===== src/rtl/vid_text_fetch.sv =====
// Character-row fetch sequencer: reads char/attribute pairs from the screen
// RAM video port for one row and delivers paired cells through a small FIFO.
module vid_text_fetch (
  input  logic       clk,
  input  logic       rst_n,
  input  logic       req_stb,
  input  logic [4:0] req_y,
  input  logic       abort,
  output logic       busy,
  output logic [5:0] vp_x,
  output logic [4:0] vp_y,
  output logic       vp_sel,
  input  logic [7:0] vp_data,
  output logic       out_valid,
  input  logic       out_ready,
  output logic [7:0] out_char,
  output logic [3:0] out_attr,
  output logic [5:0] out_x,
  output logic       out_last
);

  localparam int unsigned COLS  = 48;
  localparam int unsigned ROWS  = 28;
  localparam int unsigned LAT   = 3;
  localparam int unsigned DEPTH = 4;
  localparam int unsigned CNT_W = 3;
  localparam logic [5:0]  LAST_X = 6'(COLS - 1);
  localparam logic [4:0]  LAST_Y = 5'(ROWS - 1);

  typedef enum logic [1:0] {IDLE, ISSUE_C, ISSUE_A, DRAIN} state_t;

  typedef struct packed {
    logic [7:0] ch;
    logic [3:0] attr;
    logic [5:0] x;
    logic       last;
  } cell_t;

  state_t           state;
  logic             rst_seen;
  logic             issue_vld;
  logic [CNT_W-1:0] inflight;
  logic [CNT_W-1:0] cnt;
  cell_t            mem [DEPTH];
  logic [LAT-1:0]   pipe_vld;
  logic [LAT-1:0]   pipe_sel;
  logic [5:0]       pipe_x [LAT];
  logic [7:0]       hold_char;

  logic             pop;
  logic             ret_c;
  logic             ret_a;
  logic             credit;
  logic             accept;
  logic             issue_c;
  logic [CNT_W-1:0] inflight_nx;
  logic [CNT_W-1:0] cnt_nx;
  logic [1:0]       push_idx;

  // Handshake, return decode, credit and next-count helpers.
  assign pop         = out_valid & out_ready;
  assign ret_c       = pipe_vld[LAT-1] & ~pipe_sel[LAT-1];
  assign ret_a       = pipe_vld[LAT-1] &  pipe_sel[LAT-1];
  assign credit      = ({1'b0, cnt} + {1'b0, inflight}) < 4'(DEPTH);
  assign accept      = (state == IDLE) & req_stb & (req_y <= LAST_Y) & rst_seen & ~abort;
  assign issue_c     = accept | ((state == ISSUE_C) & credit & ~abort);
  assign inflight_nx = inflight + CNT_W'(issue_c) - CNT_W'(ret_a);
  assign cnt_nx      = cnt + CNT_W'(ret_a) - CNT_W'(pop);
  assign push_idx    = pop ? 2'(cnt - 3'd1) : 2'(cnt);

  // The first char read is launched on acceptance so it appears the cycle after
  // the request; vp_* therefore always shows the read issued this cycle.
  always_ff @(posedge clk or negedge rst_n) begin
    if (!rst_n) begin
      state     <= IDLE;
      busy      <= 1'b0;
      vp_x      <= '0;
      vp_y      <= '0;
      vp_sel    <= 1'b0;
      issue_vld <= 1'b0;
      inflight  <= '0;
      rst_seen  <= 1'b0;
    end else begin
      rst_seen  <= 1'b1;
      issue_vld <= 1'b0;
      if (abort) begin
        state    <= IDLE;
        busy     <= 1'b0;
        inflight <= '0;
      end else begin
        inflight <= inflight_nx;
        case (state)
          IDLE: begin
            if (accept) begin
              vp_x      <= '0;
              vp_y      <= req_y;
              vp_sel    <= 1'b0;
              issue_vld <= 1'b1;
              busy      <= 1'b1;
              state     <= ISSUE_A;
            end
          end
          ISSUE_C: begin
            if (credit) begin
              vp_x      <= vp_x + 6'd1;
              vp_sel    <= 1'b0;
              issue_vld <= 1'b1;
              state     <= ISSUE_A;
            end
          end
          ISSUE_A: begin
            vp_sel    <= 1'b1;
            issue_vld <= 1'b1;
            state     <= (vp_x == LAST_X) ? DRAIN : ISSUE_C;
          end
          DRAIN: begin
            if ((inflight_nx == '0) && (cnt_nx == '0)) begin
              state <= IDLE;
              busy  <= 1'b0;
            end
          end
          default: state <= IDLE;
        endcase
      end
    end
  end

  // Return pipeline tags each issued read so only real reads are captured.
  always_ff @(posedge clk or negedge rst_n) begin
    if (!rst_n) begin
      pipe_vld  <= '0;
      pipe_sel  <= '0;
      hold_char <= '0;
      for (int i = 0; i < int'(LAT); i++) pipe_x[i] <= '0;
    end else begin
      if (abort) begin
        pipe_vld <= '0;
      end else begin
        pipe_vld <= {pipe_vld[LAT-2:0], issue_vld};
      end
      pipe_sel  <= {pipe_sel[LAT-2:0], vp_sel};
      pipe_x[0] <= vp_x;
      for (int i = 1; i < int'(LAT); i++) pipe_x[i] <= pipe_x[i-1];
      if (ret_c) hold_char <= vp_data;
    end
  end

  // Shift FIFO: entry 0 is always the head, so outputs come straight from flops.
  always_ff @(posedge clk or negedge rst_n) begin
    if (!rst_n) begin
      cnt       <= '0;
      out_valid <= 1'b0;
      for (int i = 0; i < int'(DEPTH); i++) mem[i] <= '0;
    end else if (abort) begin
      cnt       <= '0;
      out_valid <= 1'b0;
    end else begin
      cnt       <= cnt_nx;
      out_valid <= (cnt_nx != '0);
      if (pop) begin
        for (int i = 0; i < int'(DEPTH) - 1; i++) mem[i] <= mem[i+1];
      end
      if (ret_a) begin
        mem[push_idx] <= '{ch: hold_char, attr: vp_data[3:0], x: pipe_x[LAT-1],
                           last: (pipe_x[LAT-1] == LAST_X)};
      end
    end
  end

  assign out_char = mem[0].ch;
  assign out_attr = mem[0].attr;
  assign out_x    = mem[0].x;
  assign out_last = mem[0].last;

endmodule


===== config.mk =====
export PLATFORM = asap7
export DESIGN_NAME = vid_text_fetch
export DESIGN_NICKNAME = d
export VERILOG_FILES = /design/src/rtl/vid_text_fetch.sv
export SDC_FILE = /design/constraint.sdc
export NUM_CORES = 1
export LEC_CHECK = 0
export BUFFER_PORTS_ARGS = -buffer_cell BUFx3_ASAP7_75t_R
export CORE_MARGIN = 1
export CORE_UTILIZATION = 45
export CORNER = WC
export DETAILED_ROUTE_END_ITERATION = 10
export PLACE_DENSITY = 0.67
export SETUP_SLACK_MARGIN = 20.0
export SLEW_MARGIN = 10
export SYNTH_ARGS = -nofsm -noshare
export SYNTH_HDL_FRONTEND = slang
export SYNTH_SLANG_ARGS = --single-unit

===== constraint.sdc =====
# times in ps, capacitances in fF
create_clock -name clk -period 440 [get_ports clk]
set_input_delay 88 -clock clk [delete_from_list [all_inputs] [get_ports clk]]
set_output_delay 88 -clock clk [all_outputs]
set_load 0.5 [all_outputs]

Word-level counts from Yosys, hierarchy flattened

Cells that the tools add are included.

Input bits: 18
Bits in read-only memories: 0
RAM bits: 0
Output and inout port bits: 33
Memories: 0
Flip-flop bits (word level): 132
Bits in latches: 0

Multiplexer cells: 31
Shift operators: 0
Multipliers: 0
Bitwise gates (word level): 13
Add/subtract/negate cells: 7
$lt $le $gt $ge: 4
Divide/modulo/power cells: 0
Reduce and logical (&&, ||, !) cells: 15
Equality and inequality tests: 10

Operators with widths:

| cell                                                           | count |
|---|---|
| 57-bit 2-to-1 mux                                              | 2 |
| 76-bit bitwise mux                                             | 1 |
| 76-bit 2-to-1 mux                                              | 1 |
| 19-bit demux with 2-bit select                                 | 1 |
| 19-bit 2-to-1 mux                                              | 1 |
| 6-bit equality test (second input constant)                    | 2 |
| 2-bit 2-to-1 mux                                               | 6 |
| 6-bit 2-to-1 mux                                               | 2 |
| 6-bit one-hot mux with 2 select lines                          | 1 |
| 1-bit AND                                                      | 9 |
| 1-bit 2-to-1 mux                                               | 9 |
| 3-bit 2-to-1 mux                                               | 3 |
| 3-bit inequality test (second input constant)                  | 3 |
| 3-bit AND reduction                                            | 3 |
| 3-bit nonzero test                                             | 3 |
| 2-bit one-hot mux with 4 select lines                          | 1 |
| 4-bit AND reduction                                            | 2 |
| 3-bit by 1-bit adder with 3-bit output                         | 2 |
| 6-bit by 1-bit adder with 6-bit output (second input constant) | 1 |
| 3-bit zero test                                                | 2 |
| 1-bit one-hot mux with 3 select lines                          | 2 |
| 3-bit by 1-bit subtractor with 3-bit output                    | 2 |
| 5-bit less-or-equal comparator (second input constant)         | 1 |
| 3-bit by 3-bit adder with 4-bit output                         | 1 |
| 15 further kinds                                               | 19 |

Logic depth before layout (Yosys ltp)

Gate-level depths: netlist (run 1).

Depth after elaboration: 13
Mapped depth: 10

Least setup slack after synthesis (run 1)

No wires, ideal clock.

Path kind: register -> register
From: register pipe_vld[2]
To: register state[0]
Period minus slack after synthesis: 473.7 ps
Data arrival time: 434.8 ps
Path buffers: 1
Data required time: 401.1 ps
Slack: -33.7 ps
Stages on the path, launching flop included: 10
Cells stage by stage: DFFASRHQNx1 -> OR2x2 -> AND3x1 -> BUFx2 -> OAI21x1 -> FAx1 -> NOR2x1 -> AND4x1 -> AO21x1 -> AOI21x1

Word-level cells in the longest chain between the ends: 7

Ends and longest elaborated chain:

| item                                        | line | RTL |
|---|---|---|
| from (decl)                                 | 45   | `logic [LAT-1:0] pipe_vld;` |
| from (signal assigned)                      | 139  | `pipe_vld <= {pipe_vld[LAT-2:0], issue_vld};` |
| 1-bit AND (*)                               | 63   | `assign ret_a = pipe_vld[LAT-1] & pipe_sel[LAT-1];` |
| 3-bit by 1-bit adder with 3-bit output      | 68   | `assign cnt_nx = cnt + CNT_W'(ret_a) - CNT_W'(pop);` |
| 3-bit by 1-bit subtractor with 3-bit output | 68   |  |
| 3-bit zero test                             | 117  | `if ((inflight_nx == '0) && (cnt_nx == '0)) begin` |
| 1-bit logical AND (*)                       | 117  |  |
| 3-bit inequality test (no source line) (*)  | --   |  |
| 3-bit AND reduction (no source line) (*)    | --   |  |
| to (signal assigned)                        | 114  | `state <= (vp_x == LAST_X) ? DRAIN : ISSUE_C;` |
| to (decl)                                   | 39   | `state_t state;` |

Mark *: on every way between the ends. The rest lies on a longest branch, timed or not.
A chain may end at the register's enable or synchronous reset.

Worst setup path after layout (run 1)

From: register out_valid
To: register state[0]

Word-level cells in the longest chain between the ends: 6

Ends and longest elaborated chain:

| item                                        | line | RTL |
|---|---|---|
| from (decl)                                 | 14   | `output logic out_valid,` |
| from (signal assigned)                      | 159  | `out_valid <= (cnt_nx != '0);` |
| 1-bit AND                                   | 61   | `assign pop = out_valid & out_ready;` |
| 3-bit by 1-bit subtractor with 3-bit output | 68   |  |
| 3-bit zero test                             | 117  |  |
| 1-bit logical AND                           | 117  |  |
| 3-bit inequality test (no source line)      | --   |  |
| 3-bit AND reduction (no source line)        | --   |  |

Every way passes these cells.

==> metrics, run 1 <==
status=finished, violations left; failing checks=negative setup slack; worst-path cell with the longest stage delay=DFFASRHQNx1; dpl cells=roughly 830; Post-Syn Area=92.0 sq um; most common cell after layout, fill and taps aside=TIEHIx1; minimum clock period=466 ps; Synth Flop Type=DFFASRHQNx1; CTS Buf Count=17; Vias=between 6k and 7k; wire length per cell=between 2 and 2.5 um; WP data required=~530 ps; worst setup margin=-25.8 ps; crit path DAT=around 550 ps; Final Instance Area=between 100 and 150 sq um; number of global-route vias before repair=6,102; Final period util=106%; global-route wire length before repair=3100 um; Non-Filler Instances=900; DR WL M3=~1100 um; gp weighted congestion=0.564; Avg Cell Area, Syn=between 0.15 and 0.2 sq um; routed wl M4=roughly 200 um; Port-buffer cells=50; CP peak stage delay=100 ps; Synth-to-Final Area Change=27.5%; initial core utilization=46.0%; placeable core area=roughly 200 sq um; Die H=roughly 16 um; Compound-Gate Fraction of Synth Area=a little over a quarter; DP Area=around 110 sq um; Layout Nets=~800; ANT nets after route=0; Startpoint Class=flip-flop; final hold violation count=0; CP cell instances=INVx2, NAND2x2, AND2x4, OAI21x1, FAx1, NOR2x1, AND4x1, AO21x1, AOI21x1; clk slew on worst S/H paths=roughly 23 ps; DR iter-0 viols=between 100 and 150; drt pass-1 iters=4; H-Tree Level Count=4; DRC violations left=0; Final Max Tran Viols=0; element type at the critical path end=flip-flop; Pleak=around 1300 nW; diode count=0; CP max FO=3; maximum VDD drop=approximately 3.3 mV; max_slew headroom=42.0%; most frequent cells in the layout=TIEHIx1, DFFASRHQNx1, BUFx3; share of cells above drive strength 1=a little under two fifths; die area=around 270 sq um; synth top area cells=DFFASRHQNx1, OA22x2, OAI22x1; Adder-Cell Fraction of Synth Area=0.222%; largest family of logic cells by synthesized area=compound AO/OA/AOI/OAI gates; Skew-Pair Late Insertion Delay=between 100 and 150 ps; power density over cell area=9500 nW/um^2; Synth cell types=31; RSZ-0062 raised after global routing=true; overall power=between 1 and 1.5 mW; simple-gate share of the synthesized area=between 9 and 10%; root buf cell=BUFx4; Post-DP HPWL=around 1300 um; Fmax=2150 MHz; register area share after synthesis=54.4%; Die Wd=16.3 um; row count=52; delay-heaviest family, CP=simple AND/OR/NAND/NOR gates; Ys Warns=1; asr flop ratio synth=100%; clk_skew=~8.1 ps; Setup Crit Path Kind=flip-flop to flip-flop; max cap viols=0; CTS Buffer Depth=2; top-area cell type share of the netlist area=54.4%; Seq cells post-synth=approximately 130; post-synth top area cell=DFFASRHQNx1; M2 WL=between 600 and 700 um; Post-Syn Instances=roughly 550; Buffers & Inverters on Critical Path=1; CTS sink count=~130; Least-Margin Pin Slew=between 150 and 200 ps; post-synthesis xor/xnor area fraction=between 1 and 1.5%; Final setup viols=39; Min-Delay Path Class=input port to async pin; largest net degree at the start of global routing=47; # IOs=51; total wire length=2000 um; CTS tree=done; GRT Total Usage=9.20%; total grt overflow=0; DR vias/cell=roughly 7
[synth_stat cells, types with 8 or more instances]
cell type    instances
OA22x2              58
INVx1               64
OAI22x1             57
OAI21x1             11
AND2x2              27
AND3x1              13
OR3x1               11
NOR2x1              22
DFFASRHQNx1        132
BUFx2               43
AO21x1              24
BUFx3                8
AOI21x1             21
[state kept, by name (all words and copies together) (netlist names)]
register / flops
hold_char: 8
out_last: 1
out_char: 8
pipe_vld: 3
inflight: 3
vp_y: 5
vp_x: 6
rst_seen: 1
issue_vld: 1
pipe_x: 18
out_valid: 1
busy: 1
vp_sel: 1
mem: 57
out_attr: 4
cnt: 3
pipe_sel: 3
out_x: 6
state: 2
[cell type report]
cell class	count	area, sq um
fill	1000	82.8
sequential	132	50.0
multi-input combinational	292	36.1
timing repair buffer	143	14.1
tie	133	5.82
clock buffer	23	4.56
tap	104	3.03
inverter	65	2.90
clock inverter	8	0.744
[metal layers]
| metal | vias up | share of wire [%] | global-route usage [%] |
|---|---|---|---|
| M1 | 2234 | - | - |
| M2 | 3642 | 32 | 18.7 |
| M3 | 424 | 55 | 20.5 |
| M4 | 60 | 9.9 | 2.76 |
| M5 | 2 | 3.0 | 2.78 |
| M6 | 0 | 0.050 | 0 |
| M7 | - | 0 | 0 |
[cell families (layout without fill, tap and decap cells)]
family	after synthesis	after routing
AO/OA/AOI/OAI	185	185
adder cells (fa/ha/maj)	1	1
flip-flops	132	132
AND/OR/NAND/NOR	99	99
buffers and inverters	120	239
other	1	133
XOR/XNOR	7	7
[report_power, final]
part	internal [mW]	leakage (nW)	switching [mW]	total, mW
registers	0.395	313	0.0866	0.482
clock network	0.176	106	0.115	0.291
logic	0.195	862	0.145	0.341
total	0.766	1280	0.347	1.11
[worst reg2reg max path: stages (launching register included)]
cell and delay [ps]:
DFFASRHQNx1 100, INVx2 34, NAND2x2 20, AND2x4 31, OAI21x1 24, FAx1 90, NOR2x1 37, AND4x1 37
AO21x1 37, AOI21x1 20
[stage by stage]
stage	setup TNS (ps)	setup slack (ps)	hold slack (ps)	util [%]
final	-204	-25.8	3.58	58.6
after global routing	-1125	-39.1	0.0000416	58.6
after CTS	-48.9	-19.4	4.83	57.4
after detailed placement	-96.8	-24.8	67.7	52.8
after global placement	-35.8	-13.3	67.4	52.8
after floorplan	-106	-25.3	59.8	-
[worst paths after layout]
check / start / to / slack [ps] / depth (start not counted)
hold / removal: rst_n / mem[15] / 4 / 2
setup / recovery: out_valid / state[0] / -26 / 9
max in group asynchronous: rst_n / mem[44] / 282 / 3
hold reg to reg: pipe_sel[0] / pipe_sel[1] / 60 / 1
min in group clk: req_y[1] / vp_y[1] / 10 / 3
setup reg to reg: out_valid / state[0] / -26 / 9
[what timing repair did]
item                                    in CTS  in global routing
hold buffers                                 9                  0
resized for setup                           44                 37
setup buffers                               16                  8
pin swaps                                   18                 16
cloned                                       8                  4
hold endpoints to repair                    55                  0
endpoints found under the setup margin      80                 87
(Power assumes the default switching activity.)
==> run 2, diff against run 1 <==
Settings changed: PLACE_DENSITY 0.67 to 0.75.
==> run 2 against run 1 <==
Effect of this change: the flow still finishes with violations (negative setup slack); combinational power down 4%; sequential power shrank 1%; final cell count fell by 0.44%; die area is the same; total power is 1.6% lower; core utilization fell by 0.14 points; global-route usage is 0.40 points lower; sequential cell count is the same; clock skew is 0.48 ps higher; critical endpoint unchanged; routed wire length fell by 3.8%.
==> metrics, run 2 (synthesis gave the netlist of run 1 again) <==
NetSw=368 uW; DR vias/cell=between 7 and 8; power density over cell area=about 9400 nW/um^2; RSZ-0062 raised after global routing=true; Non-Filler Instances=896; Biggest register=mem; Port-buffer cells=50; total wire length=just under 2000 um; Synth-to-Final Area Change=27.2%; DRC violations left=0; worst setup margin=-23.1 ps; most common cell after layout, fill and taps aside=TIEHIx1; diode count=0; most frequent cells in the layout=TIEHIx1, DFFASRHQNx1, BUFx3; Skew-Pair Late Insertion Delay=between 100 and 150 ps; root buf cell=BUFx4; sequential share of power=a little over two fifths; CTS sink count=about 130; biggest regs=mem x57, pipe_x x18; Final Instance Area=around 120 sq um; minimum clock period=roughly 460 ps; Final Max Tran Viols=0; TNS Setup=-536 ps; combinational power share=between 20% and 30%; clk_skew=between 8 and 9 ps; wire length per cell=between 2 and 2.5 um; gp weighted congestion=0.566; Least-Margin Pin Slew=between 200 and 250 ps; row count=52; CTS tree=done; global-route wire length before repair=between 2000 and 3000 um; element type at the critical path end=flip-flop; CTS Buffer Depth=2; WP data required=530 ps; dpl cells=around 800; drt pass-1 iters=4; Die Wd=approximately 16 um; status=finished, violations left; placeable core area=between 200 and 250 sq um; Min-Delay Path Class=input port to flip-flop; Layout Nets=798; max cap viols=0; max_slew headroom=a little under a third; Pleak=1220 nW; switch share=33.5%; P_int=between 700 and 800 uW; CTS Buf Count=17; # IOs=51; ANT nets after route=0; clk slew on worst S/H paths=27 ps; Final period util=105%; final hold violation count=0; largest net degree at the start of global routing=slightly below 50; die area=between 200 and 300 sq um; failing checks=negative setup slack; Post-DP HPWL=about 1200 um; crit path DAT=roughly 550 ps; Fmax=between 2000 and 2500 MHz; H-Tree Level Count=4; Vias=6,328; DP Area=roughly 110 sq um; Fillers=about 900; overall power=between 1 and 1.5 mW; Die H=about 16 um; total grt overflow=0; Final setup viols=57; maximum VDD drop=roughly 3.3 mV; GRT Total Usage=under 10%; CP max FO=3; clock share of power=between 20% and 30%; initial core utilization=a little under half; number of flip-flops under the largest register name=57; number of global-route vias before repair=just under 6k; Startpoint Class=flip-flop; Setup Crit Path Kind=flip-flop to flip-flop; share of cells above drive strength 1=36.2%; Placement Setup Slack=-14.4 ps; DR iter-0 viols=between 200 and 250
[run 2: worst max-delay path, stage by stage (launching register included)]
cell         delay [ps]
DFFASRHQNx1         101
OR2x2                42
AND3x2               44
BUFx3                30
FAx1                 79
NOR2x1               40
AND4x1               36
AO21x1               36
AOI21x1              19
[run 2: what timing repair did]
item / in CTS / in global routing
cloned: 14 / 5
pin swaps: 32 / 17
hold endpoints to repair: 57 / 3
setup buffers: 10 / 5
hold buffers: 9 / 2
gates resized for setup: 46 / 18
endpoints found under the setup margin: 81 / 86
[run 2: final timing paths]
check                                 start           to  slack [ps]  cells past startpoint
worst max-delay path            pipe_vld[2]     state[0]         -23                      8
worst min-delay path               req_y[4]      vp_y[4]          11                      3
worst max register to register  pipe_vld[2]     state[0]         -23                      8
worst min register to register    pipe_x[8]    pipe_x[2]          62                      1
max in group asynchronous             rst_n      mem[31]         260                      4
min in group asynchronous             rst_n  pipe_sel[0]          25                      3
[run 2: stage by stage]
step / hold WS [ps] / util (%)
3_5_place_dp: 67.7 / 52.5
2_1_floorplan: 59.8 / -
5_1_grt: 3.79 / 58.5
6_report: 10.7 / 58.5
3_3_place_gp: 67.4 / 52.5
4_1_cts: 4.37 / 57.7
[run 2: cell type report]
class                           count  area [sq um]  area share, %
Inverter                           65          2.92           2.49
Multi-Input combinational cell    293          35.2           30.1
Sequential cell                   132          50.0           42.8
Clock buffer                       17          3.37           2.88
Clock inverter                     15          3.34           2.85
Timing Repair Buffer              137          13.3           11.4
Tap cell                          104          3.03           2.59
Tie cell                          133          5.82           4.97
[run 2: power groups by stage]
stage | Combinational [mW] | Sequential, mW | Clock [mW]
2_1_floorplan | 0.237 | 0.465 | 0
3_3_place_gp | 0.297 | 0.479 | 0
3_5_place_dp | 0.301 | 0.482 | 0
4_1_cts | 0.320 | 0.476 | 0.293
5_1_grt | 0.344 | 0.483 | 0.304
6_report | 0.328 | 0.477 | 0.292
[run 2: layer usage]
layer / wire (um) / global-route usage, %
M7: 0 / 0
M6: 0 / 0
M5: 33 / 1.75
M4: 219 / 3.01
M3: 1060 / 19.2
M2: 610 / 18.9
